$ cat src/rtl/rtosunit_mem_pkg.sv
// Shared types and defaults for the RTOS-unit memory port arbiter.
package rtosunit_mem_pkg;

  typedef enum logic {
    CPU = 1'b0,
    CTX = 1'b1
  } src_e;

  typedef struct packed {
    src_e src;
    logic we;
  } trk_entry_t;

  localparam int unsigned TRK_ENTRY_W             = $bits(trk_entry_t);
  localparam int unsigned DEFAULT_MAX_OUTSTANDING = 4;
  localparam int unsigned DEFAULT_STARVE_LIMIT    = 8;

endpackage

$ cat src/rtl/obi_src_fifo.sv
// Response-source tracker: records which port issued each granted request
// so in-order responses can be routed back to their originator.
module obi_src_fifo
  import rtosunit_mem_pkg::*;
#(
  parameter int unsigned DEPTH = DEFAULT_MAX_OUTSTANDING,
  parameter int unsigned CNT_W = $clog2(DEPTH) + 1
) (
  input  logic                   clk_i,
  input  logic                   rst_ni,
  input  logic                   push_i,
  input  logic [TRK_ENTRY_W-1:0] entry_i,
  input  logic                   pop_i,
  output logic [TRK_ENTRY_W-1:0] head_o,
  output logic                   full_o,
  output logic                   empty_o,
  output logic [CNT_W-1:0]       count_o
);

  localparam int unsigned PTR_W = $clog2(DEPTH);

  logic [TRK_ENTRY_W-1:0] mem_q [DEPTH];
  logic [TRK_ENTRY_W-1:0] mem_d [DEPTH];
  logic [PTR_W-1:0]       wr_ptr_q, wr_ptr_d;
  logic [PTR_W-1:0]       rd_ptr_q, rd_ptr_d;
  logic [CNT_W-1:0]       count_q, count_d;
  logic                   do_push, do_pop;

  always_comb begin
    full_o   = (count_q == CNT_W'(DEPTH));
    empty_o  = (count_q == '0);
    do_push  = push_i & ~full_o;
    do_pop   = pop_i & ~empty_o;
    mem_d    = mem_q;
    wr_ptr_d = wr_ptr_q;
    rd_ptr_d = rd_ptr_q;
    count_d  = count_q;

    // DEPTH is a power of two, so pointers wrap by natural overflow.
    if (do_push) begin
      mem_d[wr_ptr_q] = entry_i;
      wr_ptr_d        = wr_ptr_q + PTR_W'(1);
    end
    if (do_pop) begin
      rd_ptr_d = rd_ptr_q + PTR_W'(1);
    end

    case ({do_push, do_pop})
      2'b10:   count_d = count_q + CNT_W'(1);
      2'b01:   count_d = count_q - CNT_W'(1);
      default: count_d = count_q;
    endcase
  end

  always_ff @(posedge clk_i or negedge rst_ni) begin
    if (!rst_ni) begin
      for (int unsigned i = 0; i < DEPTH; i++) begin
        mem_q[i] <= '0;
      end
      wr_ptr_q <= '0;
      rd_ptr_q <= '0;
      count_q  <= '0;
    end else begin
      mem_q    <= mem_d;
      wr_ptr_q <= wr_ptr_d;
      rd_ptr_q <= rd_ptr_d;
      count_q  <= count_d;
    end
  end

  assign head_o  = mem_q[rd_ptr_q];
  assign count_o = count_q;

endmodule

$ cat src/rtl/obi_ctx_arbiter.sv
// Arbitrates the CPU and RTOS context-unit OBI ports onto one memory port,
// with starvation protection for ctx and in-order response routing.
module obi_ctx_arbiter
  import rtosunit_mem_pkg::*;
#(
  parameter int unsigned MAX_OUTSTANDING = DEFAULT_MAX_OUTSTANDING,
  parameter int unsigned STARVE_LIMIT    = DEFAULT_STARVE_LIMIT
) (
  input  logic        clk_i,
  input  logic        rst_ni,

  input  logic        cpu_req_i,
  output logic        cpu_gnt_o,
  input  logic        cpu_we_i,
  input  logic [3:0]  cpu_be_i,
  input  logic [31:0] cpu_addr_i,
  input  logic [31:0] cpu_wdata_i,
  output logic        cpu_rvalid_o,
  output logic [31:0] cpu_rdata_o,

  input  logic        ctx_req_i,
  output logic        ctx_gnt_o,
  input  logic        ctx_we_i,
  input  logic [31:0] ctx_addr_i,
  input  logic [31:0] ctx_wdata_i,
  output logic        ctx_rvalid_o,
  output logic [31:0] ctx_rdata_o,

  output logic        mem_req_o,
  input  logic        mem_gnt_i,
  output logic        mem_we_o,
  output logic [3:0]  mem_be_o,
  output logic [31:0] mem_addr_o,
  output logic [31:0] mem_wdata_o,
  input  logic        mem_rvalid_i,
  input  logic [31:0] mem_rdata_i
);

  localparam int unsigned CNT_W = $clog2(MAX_OUTSTANDING) + 1;
  localparam int unsigned STV_W = $clog2(STARVE_LIMIT + 1);
  localparam logic [CNT_W-1:0] CNT_MAX = CNT_W'(MAX_OUTSTANDING);
  localparam logic [STV_W-1:0] STV_MAX = STV_W'(STARVE_LIMIT);

  src_e                   sel;
  src_e                   sel_q, sel_d;
  logic                   lock_q, lock_d;
  logic [STV_W-1:0]       starve_q, starve_d;
  logic                   handshake;

  trk_entry_t             push_entry;
  trk_entry_t             head;
  logic [TRK_ENTRY_W-1:0] head_raw;
  logic                   trk_full, trk_empty, trk_pop;
  logic [CNT_W-1:0]       trk_count;

  // Request side: selection, mux and grants.
  always_comb begin
    if (lock_q) begin
      sel = sel_q;
    end else if (ctx_req_i && ((starve_q == STV_MAX) || !cpu_req_i)) begin
      sel = CTX;
    end else begin
      sel = CPU;
    end

    // Gated with rst_ni so the request is quiet while reset is held.
    mem_req_o = rst_ni & (cpu_req_i | ctx_req_i) & (trk_count < CNT_MAX);

    if (sel == CTX) begin
      mem_we_o    = ctx_we_i;
      mem_be_o    = 4'hF;
      mem_addr_o  = ctx_addr_i;
      mem_wdata_o = ctx_wdata_i;
    end else begin
      mem_we_o    = cpu_we_i;
      mem_be_o    = cpu_be_i;
      mem_addr_o  = cpu_addr_i;
      mem_wdata_o = cpu_wdata_i;
    end

    handshake  = mem_req_o & mem_gnt_i;
    cpu_gnt_o  = handshake & (sel == CPU);
    ctx_gnt_o  = handshake & (sel == CTX);
    push_entry = '{src: sel, we: mem_we_o};
  end

  always_comb begin
    lock_d = mem_req_o & ~mem_gnt_i;
    sel_d  = sel;

    if (!ctx_req_i || ctx_gnt_o) begin
      starve_d = '0;
    end else if (starve_q != STV_MAX) begin
      starve_d = starve_q + STV_W'(1);
    end else begin
      starve_d = starve_q;
    end
  end

  always_ff @(posedge clk_i or negedge rst_ni) begin
    if (!rst_ni) begin
      sel_q    <= CPU;
      lock_q   <= 1'b0;
      starve_q <= '0;
    end else begin
      sel_q    <= sel_d;
      lock_q   <= lock_d;
      starve_q <= starve_d;
    end
  end

  obi_src_fifo #(
    .DEPTH (MAX_OUTSTANDING),
    .CNT_W (CNT_W)
  ) u_trk (
    .clk_i   (clk_i),
    .rst_ni  (rst_ni),
    .push_i  (handshake),
    .entry_i (push_entry),
    .pop_i   (trk_pop),
    .head_o  (head_raw),
    .full_o  (trk_full),
    .empty_o (trk_empty),
    .count_o (trk_count)
  );

  // Response side: a response with nothing outstanding is dropped.
  always_comb begin
    head         = trk_entry_t'(head_raw);
    trk_pop      = mem_rvalid_i & ~trk_empty;
    cpu_rvalid_o = trk_pop & (head.src == CPU);
    ctx_rvalid_o = trk_pop & (head.src == CTX) & ~head.we;
    cpu_rdata_o  = mem_rdata_i;
    ctx_rdata_o  = mem_rdata_i;
  end

  stray_rvalid_a : assert property (@(posedge clk_i) disable iff (!rst_ni)
    !(mem_rvalid_i && trk_empty))
    else $warning("mem_rvalid_i with no outstanding request was dropped");

  push_when_full_a : assert property (@(posedge clk_i) disable iff (!rst_ni)
    !(handshake && trk_full))
    else $error("grant accepted while response tracker full");

endmodule

$ cat config.mk
export PLATFORM = ihp-sg13g2
export DESIGN_NAME = obi_ctx_arbiter
export DESIGN_NICKNAME = d
export VERILOG_FILES = /design/src/rtl/rtosunit_mem_pkg.sv /design/src/rtl/obi_src_fifo.sv /design/src/rtl/obi_ctx_arbiter.sv
export SDC_FILE = /design/constraint.sdc
export NUM_CORES = 1
export LEC_CHECK = 0
export ABC_AREA = 0
export CAP_MARGIN = 20
export CORE_UTILIZATION = 55
export DETAILED_ROUTE_END_ITERATION = 6
export DONT_BUFFER_PORTS = 1
export GPL_TIMING_DRIVEN = 1
export PLACE_DENSITY = 0.7
export SKIP_CTS_REPAIR_TIMING = 1
export SLEW_MARGIN = 30
export SYNTH_ARGS = -nofsm -noshare
export SYNTH_HDL_FRONTEND = slang
export SYNTH_SLANG_ARGS = --single-unit
$ cat constraint.sdc
create_clock -name clk_i -period 1.8 [get_ports clk_i]
set_clock_uncertainty 0.05 [all_clocks]
set_input_delay 0.36 -clock clk_i [delete_from_list [all_inputs] [get_ports clk_i]]
set_output_delay 0.36 -clock clk_i [all_outputs]
set_load 0.02 [all_outputs]
==> results.py, run 1 <==
metrics = {
    "cts": {
        "clkSinkCount": 21,
        "htree_levels": 2,
        "cts_made_buffers": 5,
        "insertion_delay_ns": 0.18,
        "cts_tree": "done",
        "path_clk_slew_ns": 0.04,
        "clk_path_buf_depth": 2,
        "root_buffer": "buf_4",
    },
    "timing": {
        "whs_ns": 0.178,
        "setup_viol": 26,
        "tns_ns": -0.983,
        "max_freq_mhz": 529,
        "finalCritPeriodShare_pct": 105,
        "maxSlewViolCount": 0,
        "drv_fanout": 0,
        "rsz0062_at_grt": "true",
        "min_period_ns": 1.89,
        "relSlewSlack_pct": 86.2,
        "worst_slack_ns": -0.0888,
        "hold_viol_final": 0,
        "tightestPinTransition_ns": 0.346,
    },
    "detailed_routing": {
        "drt_iter0_drc": 80,
        "wirelength_microns": 10500,
        "firstDrtPassIters": 4,
        "via_count": 1420,
        "wire_per_inst_microns": 53.9,
        "antenna_left": 0,
        "drc_errors": 0,
        "viasPerCell": 7.28,
    },
    "yosys": {
        "synth.largest_area_cell": "mux2_1",
        "synth_area_per_cell_sq_um": 16.2,
        "yosys_warnings": 1,
        "ys.flop_type": "dfrbpq_1",
        "ys_seq_elements": 21,
        "seq_area_frac_synth_pct": 27.7,
        "synthTopCellsByCount": "70 x mux2_1, 64 x buf_1, 21 x dfrbpq_1",
        "synthCells": 229,
        "synth_top_area_share_pct": 34.2,
        "synth_area_sq_um": 3710,
        "synthesis.nets": 401,
        "synth.top_cells.by_area": "mux2_1 34%, dfrbpq_1 28%, buf_1 13%",
        "yosysMostFrequentCell": "mux2_1",
        "synthDistinctLibCells": 28,
    },
    "worst_setup_path": {
        "critical_path_class": "reg2out",
        "r2r_slack_ns": 0.10,
        "cp_max_fo": 4,
        "end_kind": "output port",
        "r2r_end": "u_trk.mem_q[4]$_DFFE_PN0P_",
        "startpoint_type": "flip-flop",
        "cp.arrival_ns": 1.48,
        "reg2reg_depth": 14,
        "regToRegStartpoint": "starve_q[1]$_DFFE_PN0P_",
        "cp.required_ns": 1.39,
    },
    "worst_hold_path": {
        "min_path_type": "in2reg",
        "min-delay-start": "mem_gnt_i",
        "holdPathStages": 1,
        "holdPathEnd": "lock_q$_DFF_PN0_",
    },
    "floorplan": {
        "die-area_sq_um": 13700,
        "die_x_microns": 117,
        "fp.dieH_microns": 117,
        "initial_core_util_pct": 57.3,
        "tapCellCount": 0,
        "num_io_pins": 310,
        "core-area_sq_um": 6480,
        "row_count": 21,
    },
    "power": {
        "vdd_drop_max_mv": 3.17,
        "power_leakage_uw": 0.204,
        "power_density_nw_per_um2": 502,
    },
    "global_routing": {
        "grt_pass1_vias": 1514,
        "grt_first_pass_wirelength_microns": 13700,
        "antenna_found_initial": 0,
        "track_usage_pct": 9.27,
        "grt_max_degree": 23,
        "overflow": 0,
    },
    "cells_and_area": {
        "antenna_cells": 0,
        "utilization_pct": 58.0,
        "syn2layout_area_growth_pct": 1.12,
        "fin_cells": 195,
        "drive_gt1_share_pct": 30.3,
        "nNetsFinal": 366,
    },
    "outcome": {
        "status": "finished, violations left",
        "violations": "negative setup slack",
    },
    "placed_design": {
        "hpwlAfterDp_microns": 9050,
        "place_congestion": 0.714,
        "dpl.cell_count": 180,
        "pre_cts_slack_ns": -0.707,
        "portBuffers": 0,
    },
    "run": {
        "maxCapViolations": 0,
    },
}
-- power breakdown --
part	total, uW	switching [uW]	internal [uW]
registers	972	101	871
logic	706	319	387
clock network	207	99.2	107
total	1880	519	1370
-- metrics by stage --
stage / power, uW / area (sq um)
after global routing: 1970 / 3760
after global placement: 1550 / 3180
after CTS: 1780 / 3270
after detailed placement: 1580 / 3180
final: 1880 / 3760
after floorplan: 1570 / 3710
-- sequential cells by signal (all words and copies together), names as in the netlist --
name / cells
u_trk.mem_q: 8
starve_q: 4
u_trk.count_o: 3
u_trk.rd_ptr_q: 2
u_trk.wr_ptr_q: 2
lock_q: 1
sel_q: 1
-- routing by layer --
metal | vias to the layer above | GRT usage (%) | wire [microns]
Metal3 | 35 | 17.0 | 5300
Metal5 | - | 0 | 0
Metal1 | 672 | - | -
Metal4 | 0 | 0.313 | 168
Metal2 | 713 | 20.1 | 5030
-- kinds of logic (layout without fill, tap and decap cells) --
group / Yosys count / in the layout / synth area share [%]
xor gates and xnor gates: 9 / 9 / 3.52
and+or+nand+nor: 38 / 38 / 8.99
DFF: 21 / 21 / 27.7
buffers and inverters: 77 / 43 / 20.0
AOI/OAI and AO/OA: 11 / 11 / 2.98
muxes: 73 / 73 / 36.8
-- critical path: stages (launching register included) --
cell,delay (ns)
dfrbpq_1,0.18
or2_1,0.12
o21ai_1,0.13
a21oi_2,0.14
inv_8,0.05
buf_16,0.07
buf_16,0.06
buf_16,0.06
buf_16,0.06
buf_16,0.06
buf_16,0.06
buf_2,0.09
mux2_2,0.22
-- placed cells by master, fill, tap and decap left out, drive strengths merged --
| master | n |
|---|---|
| mux2 | 71 |
| buf | 35 |
| dfrbpq | 21 |
| nor2 | 13 |
| inv | 8 |
| xnor2 | 6 |
| nand2b | 6 |
| nor3 | 5 |
| a21oi | 5 |
| o21ai | 4 |
| nor2b | 4 |
| xor2 | 3 |
| nand3b | 2 |
| mux4 | 2 |
| nand2 | 2 |
| nand3 | 2 |
| nand4 | 2 |
| or2 | 1 |
| and2 | 1 |
| a22oi | 1 |
| a21o | 1 |
-- how the worst max path moves through the flow --
stage                                  startpoint                          to  slack [ns]  cells after the start
after CTS                 starve_q[2]$_DFFE_PN0P_                    mem_we_o       -0.87                     12
after floorplan                         ctx_req_i              mem_addr_o[10]        0.34                      6
after detailed placement                ctx_req_i  u_trk.mem_q[4]$_DFFE_PN0P_       -0.71                     13
after global routing      starve_q[1]$_DFFE_PN0P_              mem_addr_o[11]       -0.17                     12
final                     starve_q[1]$_DFFE_PN0P_              mem_addr_o[11]       -0.09                     12
after global placement                  ctx_req_i                    mem_we_o       -0.64                     11
-- area by class of cell --
type | count | area [sq um]
Sequential cell | 21 | 1030
Fill cell | 331 | 2720
Timing Repair Buffer | 30 | 593
Inverter | 5 | 39.9
Clock inverter | 3 | 16.3
Multi-Input combinational cell | 131 | 2000
Clock buffer | 5 | 72.6
(Power assumes the default switching activity.)
==> run 2: changes to the inputs <==
- SYNTH_HIERARCHICAL: default -> 1
==> results.py, run 2 <==
metrics = {
    "outcome": {
        "status": "finished, final reports clean",
    },
    "worst_setup_path": {
        "regToRegStartpoint": "starve_q[0]$_DFFE_PN0P_",
        "reg2reg_depth": 9,
        "r2r_end": "u_trk/mem_q[2]$_DFFE_PN0P_",
        "cp_max_fo": 8,
        "critical_path_class": "reg2out",
        "cp.required_ns": 1.39,
        "cp_cell_sequence": "nand2b_2 -> nor2_2 -> a21oi_2 -> inv_4 -> buf_8 -> buf_8 -> buf_1 -> mux2_1",
        "end_kind": "output port",
        "critPathSlowestCell": "mux2_1",
        "r2r_slack_ns": 0.29,
        "cp.arrival_ns": 1.30,
        "startpoint_type": "flip-flop",
        "crit_top_cell": "buf_8",
        "slowest_delay_ns": 0.25,
    },
    "timing": {
        "max_freq_mhz": 585,
        "drv_fanout": 0,
        "hold_viol_final": 0,
        "tightestPinTransition_ns": 0.348,
        "setup_viol": 0,
        "relSlewSlack_pct": 86.1,
        "finalCritPeriodShare_pct": 95.0,
        "rsz0062_at_grt": "false",
        "min_period_ns": 1.71,
        "maxSlewViolCount": 0,
        "tns_ns": 0,
    },
    "cells_and_area": {
        "nNetsFinal": 372,
        "drive_gt1_share_pct": 15.9,
        "final_common_cell": "mux2_1",
        "syn2layout_area_growth_pct": -12.5,
        "most-common-layout-cells": "65 x mux2_1, 21 x dfrbpq_1",
        "largest_reg_flops": 8,
        "regMostFlops": "u_trk/mem_q",
        "antenna_cells": 0,
    },
    "global_routing": {
        "grt_max_degree": 23,
        "grt_first_pass_wirelength_microns": 14500,
        "track_usage_pct": 9.53,
        "grt_pass1_vias": 1584,
        "overflow": 0,
        "antenna_found_initial": 0,
    },
    "worst_hold_path": {
        "min-delay-start": "mem_gnt_i",
        "holdPathStages": 1,
        "min_path_type": "in2reg",
        "holdPathEnd": "lock_q$_DFF_PN0_",
    },
    "floorplan": {
        "row_count": 22,
        "die-area_sq_um": 14400,
        "tapCellCount": 0,
        "fp.dieH_microns": 120,
        "initial_core_util_pct": 56.8,
        "num_io_pins": 310,
        "core-area_sq_um": 7030,
        "die_x_microns": 120,
    },
    "power": {
        "netSwitchingFraction_pct": 27.0,
        "power.internal_uw": 1240,
        "p_seq_share_pct": 55.0,
        "power_switching_uw": 458,
        "vdd_drop_max_mv": 2.86,
        "p_clk_share_pct": 12.5,
        "power_leakage_uw": 0.243,
        "p_total_uw": 1700,
        "pwr-share-comb_pct": 32.5,
        "power_density_nw_per_um2": 486,
    },
    "yosys": {
        "synthCells": 248,
        "yosysMostFrequentCell": "mux2_1",
        "synthDistinctLibCells": 30,
        "synth_area_per_cell_sq_um": 16.1,
        "synth.top_cells.by_area": "mux2_1 30%, dfrbpq_1 26%, buf_1 12%",
        "ys.flop_type": "dfrbpq_1",
        "seq_area_frac_synth_pct": 25.8,
        "yosys_warnings": 4,
        "ys_seq_elements": 21,
        "synthTopCellsByCount": "66 x mux2_1, 64 x buf_1, 21 x dfrbpq_1",
        "synth_top_area_share_pct": 30.0,
        "synthesis.nets": 420,
        "synth_area_sq_um": 3990,
        "synth.largest_area_cell": "mux2_1",
    },
    "placed_design": {
        "portBuffers": 0,
        "hpwlAfterDp_microns": 9890,
        "place_congestion": 0.623,
    },
    "cts": {
        "path_clk_slew_ns": 0.04,
        "root_buffer": "buf_4",
        "insertion_delay_ns": 0.19,
        "cts_made_buffers": 5,
        "cts_tree": "done",
        "clk_path_buf_depth": 2,
        "clkSinkCount": 21,
        "htree_levels": 2,
    },
    "detailed_routing": {
        "firstDrtPassIters": 4,
        "viasPerCell": 7.39,
        "drc_errors": 0,
        "antenna_left": 0,
        "wire_per_inst_microns": 54.1,
        "drt_iter0_drc": 63,
        "wirelength_microns": 10900,
        "via_count": 1486,
    },
    "run": {
        "maxCapViolations": 0,
    },
}
-- run 2: cell types whose count changed after synthesis, sizes merged, moves of 2 or more --
cell,before,now
mux2,71,75
or4,0,2
nand3b,2,0
nor3,5,11
nand2,2,8
inv,5,8
nor2,13,8
nand2b,6,9
and2,1,3
xnor2,6,4
-- run 2: worst max-delay path, delay by kind of cell (launching register included) --
family          cells  cell delay [ns]
compound gates      1             0.08
flops               1             0.22
simple gates        2             0.20
mux                 1             0.25
buf+inv             4             0.36
-- run 2: worst max path at each step --
stage,start,end,slack [ns],cells after the start
finish,starve_q[0]$_DFFE_PN0P_,mem_wdata_o[26],0.09,8
global placement,cpu_req_i,mem_wdata_o[14],0.17,7
detailed placement,cpu_req_i,mem_wdata_o[20],0.15,7
CTS,starve_q[0]$_DFFE_PN0P_,mem_wdata_o[20],0.06,7
floorplan,rst_ni,u_trk/mem_q[4]$_DFFE_PN0P_,0.31,9
global route,starve_q[0]$_DFFE_PN0P_,mem_wdata_o[16],0.0008,7
-- run 2: final cells by class --
class | instances | area [sq um]
multi-input cells | 146 | 2150
flip-flops and latches | 21 | 1030
clock buffers | 5 | 72.6
clock inverters | 3 | 16.3
fillers | 386 | 3530
inverters | 8 | 49.0
repair buffers | 18 | 174
-- run 2: power groups by stage --
stage / registers (uW) / clock network (uW) / logic (uW)
after floorplan: 916 / 0 / 596
after global placement: 933 / 0 / 541
after detailed placement: 942 / 0 / 553
after CTS: 935 / 219 / 556
after global routing: 950 / 239 / 589
final: 934 / 212 / 551
-- run 2: per-stage QoR --
stage          instance area [sq um]  setup WS [ns]  util, %  cells  hold slack, ns
2_1_floorplan                   3990          0.306        -    248           0.226
4_1_cts                         3490         0.0576     49.7    201           0.167
3_5_place_dp                    3400          0.150     48.4    193           0.252
5_1_grt                         3490       0.000776     49.7    201           0.157
3_3_place_gp                    3400          0.170     48.4    193           0.239
6_report                        3490         0.0905     49.7    201           0.173
-- run 2: kinds of logic after synthesis --
group           count (synthesis)  share of synthesized area [%]
flops                          21                           25.8
simple gates                   51                           11.9
xor+xnor                        8                           2.91
compound gates                 10                           2.64
mux                            77                           36.4
buf+inv                        81                           20.4
-- run 2: metal layers --
layer | GRT usage (%) | routed length [microns]
Metal5 | 0 | 0
Metal3 | 15.5 | 5170
Metal2 | 22.5 | 5450
Metal4 | 0.960 | 263
==> run 3: changes to the inputs <==
- CORE_UTILIZATION: 55 -> 31
- PLACE_DENSITY: 0.7 -> 0.43
==> results.py, run 3 (synthesized netlist as in run 2, its figures left out) <==
metrics = {
    "power": {
        "power_density_nw_per_um2": 445,
        "power_leakage_uw": 0.550,
        "vdd_drop_max_mv": 3.34,
        "p_total_uw": 1760,
    },
    "worst_setup_path": {
        "r2r_slack_ns": 0.30,
        "cp.required_ns": 1.39,
        "critical_path_class": "reg2out",
        "slowest_delay_ns": 0.21,
        "end_kind": "output port",
        "critPathSlowestCell": "mux2_2",
        "cp_top_family": "buffers and inverters",
        "crit_top_cell": "buf_16",
        "startpoint_type": "flip-flop",
        "cp_cell_sequence": "nand2b_2 -> nor2_2 -> a21oi_2 -> inv_4 -> buf_16 -> buf_16 -> buf_16 -> buf_16 -> buf_16 -> buf_16 -> buf_16 -> mux2_2",
        "cp.arrival_ns": 1.40,
        "path_buf_inv": 8,
        "cp_max_fo": 8,
    },
    "global_routing": {
        "grt_max_degree": 23,
        "track_usage_pct": 5.70,
        "antenna_found_initial": 0,
        "grt_pass1_vias": 1605,
        "overflow": 0,
        "grt_first_pass_wirelength_microns": 13500,
    },
    "placed_design": {
        "place_congestion": 0.695,
        "hpwlAfterDp_microns": 8610,
        "portBuffers": 0,
        "place_area_sq_um": 3580,
    },
    "floorplan": {
        "die-area_sq_um": 22000,
        "fp.dieH_microns": 148,
        "initial_core_util_pct": 32.3,
        "die_x_microns": 148,
        "row_count": 29,
        "tapCellCount": 0,
        "num_io_pins": 310,
        "core-area_sq_um": 12400,
    },
    "cells_and_area": {
        "fill_cells": 826,
        "final_common_cell": "mux2_2",
        "regMostFlops": "u_trk/mem_q",
        "utilization_pct": 32.0,
        "antenna_cells": 0,
        "nNetsFinal": 393,
        "largest_reg_flops": 8,
        "most-common-layout-cells": "38 x mux2_2, 37 x mux2_1, 27 x buf_1",
        "final_cell_area_sq_um": 3950,
        "drive_gt1_share_pct": 29.7,
        "syn2layout_area_growth_pct": -1.00,
    },
    "detailed_routing": {
        "drc_errors": 0,
        "drt_iter0_drc": 59,
        "via_count": 1441,
        "viasPerCell": 6.49,
        "antenna_left": 0,
        "wire_per_inst_microns": 45.0,
        "wirelength_microns": 9980,
        "firstDrtPassIters": 3,
    },
    "timing": {
        "tightestPinTransition_ns": 0.310,
        "worst_slack_ns": -0.00788,
        "max_freq_mhz": 553,
        "maxSlewViolCount": 0,
        "rsz0062_at_grt": "true",
        "hold_viol_final": 0,
        "relSlewSlack_pct": 87.6,
        "finalCritPeriodShare_pct": 100,
        "drv_fanout": 0,
        "whs_ns": 0.177,
        "setup_viol": 8,
        "min_period_ns": 1.81,
    },
    "cts": {
        "insertion_delay_ns": 0.19,
        "root_buffer": "buf_4",
        "clk_path_buf_depth": 2,
        "htree_levels": 2,
        "cts_made_buffers": 5,
        "cts_tree": "done",
        "path_clk_slew_ns": 0.04,
        "clkSinkCount": 21,
    },
    "outcome": {
        "status": "finished, violations left",
        "violations": "negative setup slack",
    },
    "run": {
        "maxCapViolations": 0,
    },
    "worst_hold_path": {
        "min_path_type": "in2reg",
    },
}
[run 3: report_power, final]
| group | internal [uW] | switching (uW) |
|---|---|---|
| Sequential | 846 | 86.6 |
| Combinational | 345 | 267 |
| Clock | 107 | 107 |
[run 3: layout make-up]
class / count / area (sq um) / share of cell area (%)
clock inverters: 3 / 16.3 / 0.413
multi-input cells: 146 / 2200 / 55.7
inverters: 8 / 50.8 / 1.29
repair buffers: 39 / 579 / 14.6
clock buffers: 5 / 72.6 / 1.84
flip-flops and latches: 21 / 1030 / 26.1
[run 3: worst reg2reg max path: stages, from the launching register on]
cell and delay (ns):
dfrbpq_2 0.20, nand2b_2 0.12, nor2_2 0.06, a21oi_2 0.08, inv_4 0.06, buf_16 0.08, buf_16 0.07, buf_16 0.07
buf_16 0.06, buf_16 0.07, buf_1 0.07, mux2_2 0.25, mux2_2 0.16
[run 3: per-stage QoR]
step | TNS, ns | std cells | setup slack, ns
finish | -0.0301 | 222 | -0.00788
global route | -2.45 | 222 | -0.108
CTS | -3.77 | 201 | -0.320
detailed placement | -1.90 | 193 | -0.240
global placement | 0 | 192 | 0.00177
floorplan | 0 | 248 | 0.306
[run 3: per-layer routing]
metal	vias to the layer above	wire (microns)	track usage, %
Metal1	750	-	-
Metal2	679	4810	12.0
Metal3	12	5150	10.8
Metal4	0	28	0.105
Metal5	-	0	0
[run 3: path summary, 6_finish.rpt]
kind | start | endpoint | cells after the start
setup / recovery | starve_q[0]$_DFFE_PN0P_ | mem_addr_o[0] | 12
hold / removal | mem_gnt_i | lock_q$_DFF_PN0_ | 1
setup reg to reg | starve_q[0]$_DFFE_PN0P_ | u_trk/mem_q[2]$_DFFE_PN0P_ | 12
hold reg to reg | u_trk/wr_ptr_q[0]$_DFFE_PN0P_ | u_trk/wr_ptr_q[0]$_DFFE_PN0P_ | 1
max in group asynchronous | rst_ni | u_trk/mem_q[4]$_DFFE_PN0P_ | 0
min in group asynchronous | rst_ni | starve_q[0]$_DFFE_PN0P_ | 0
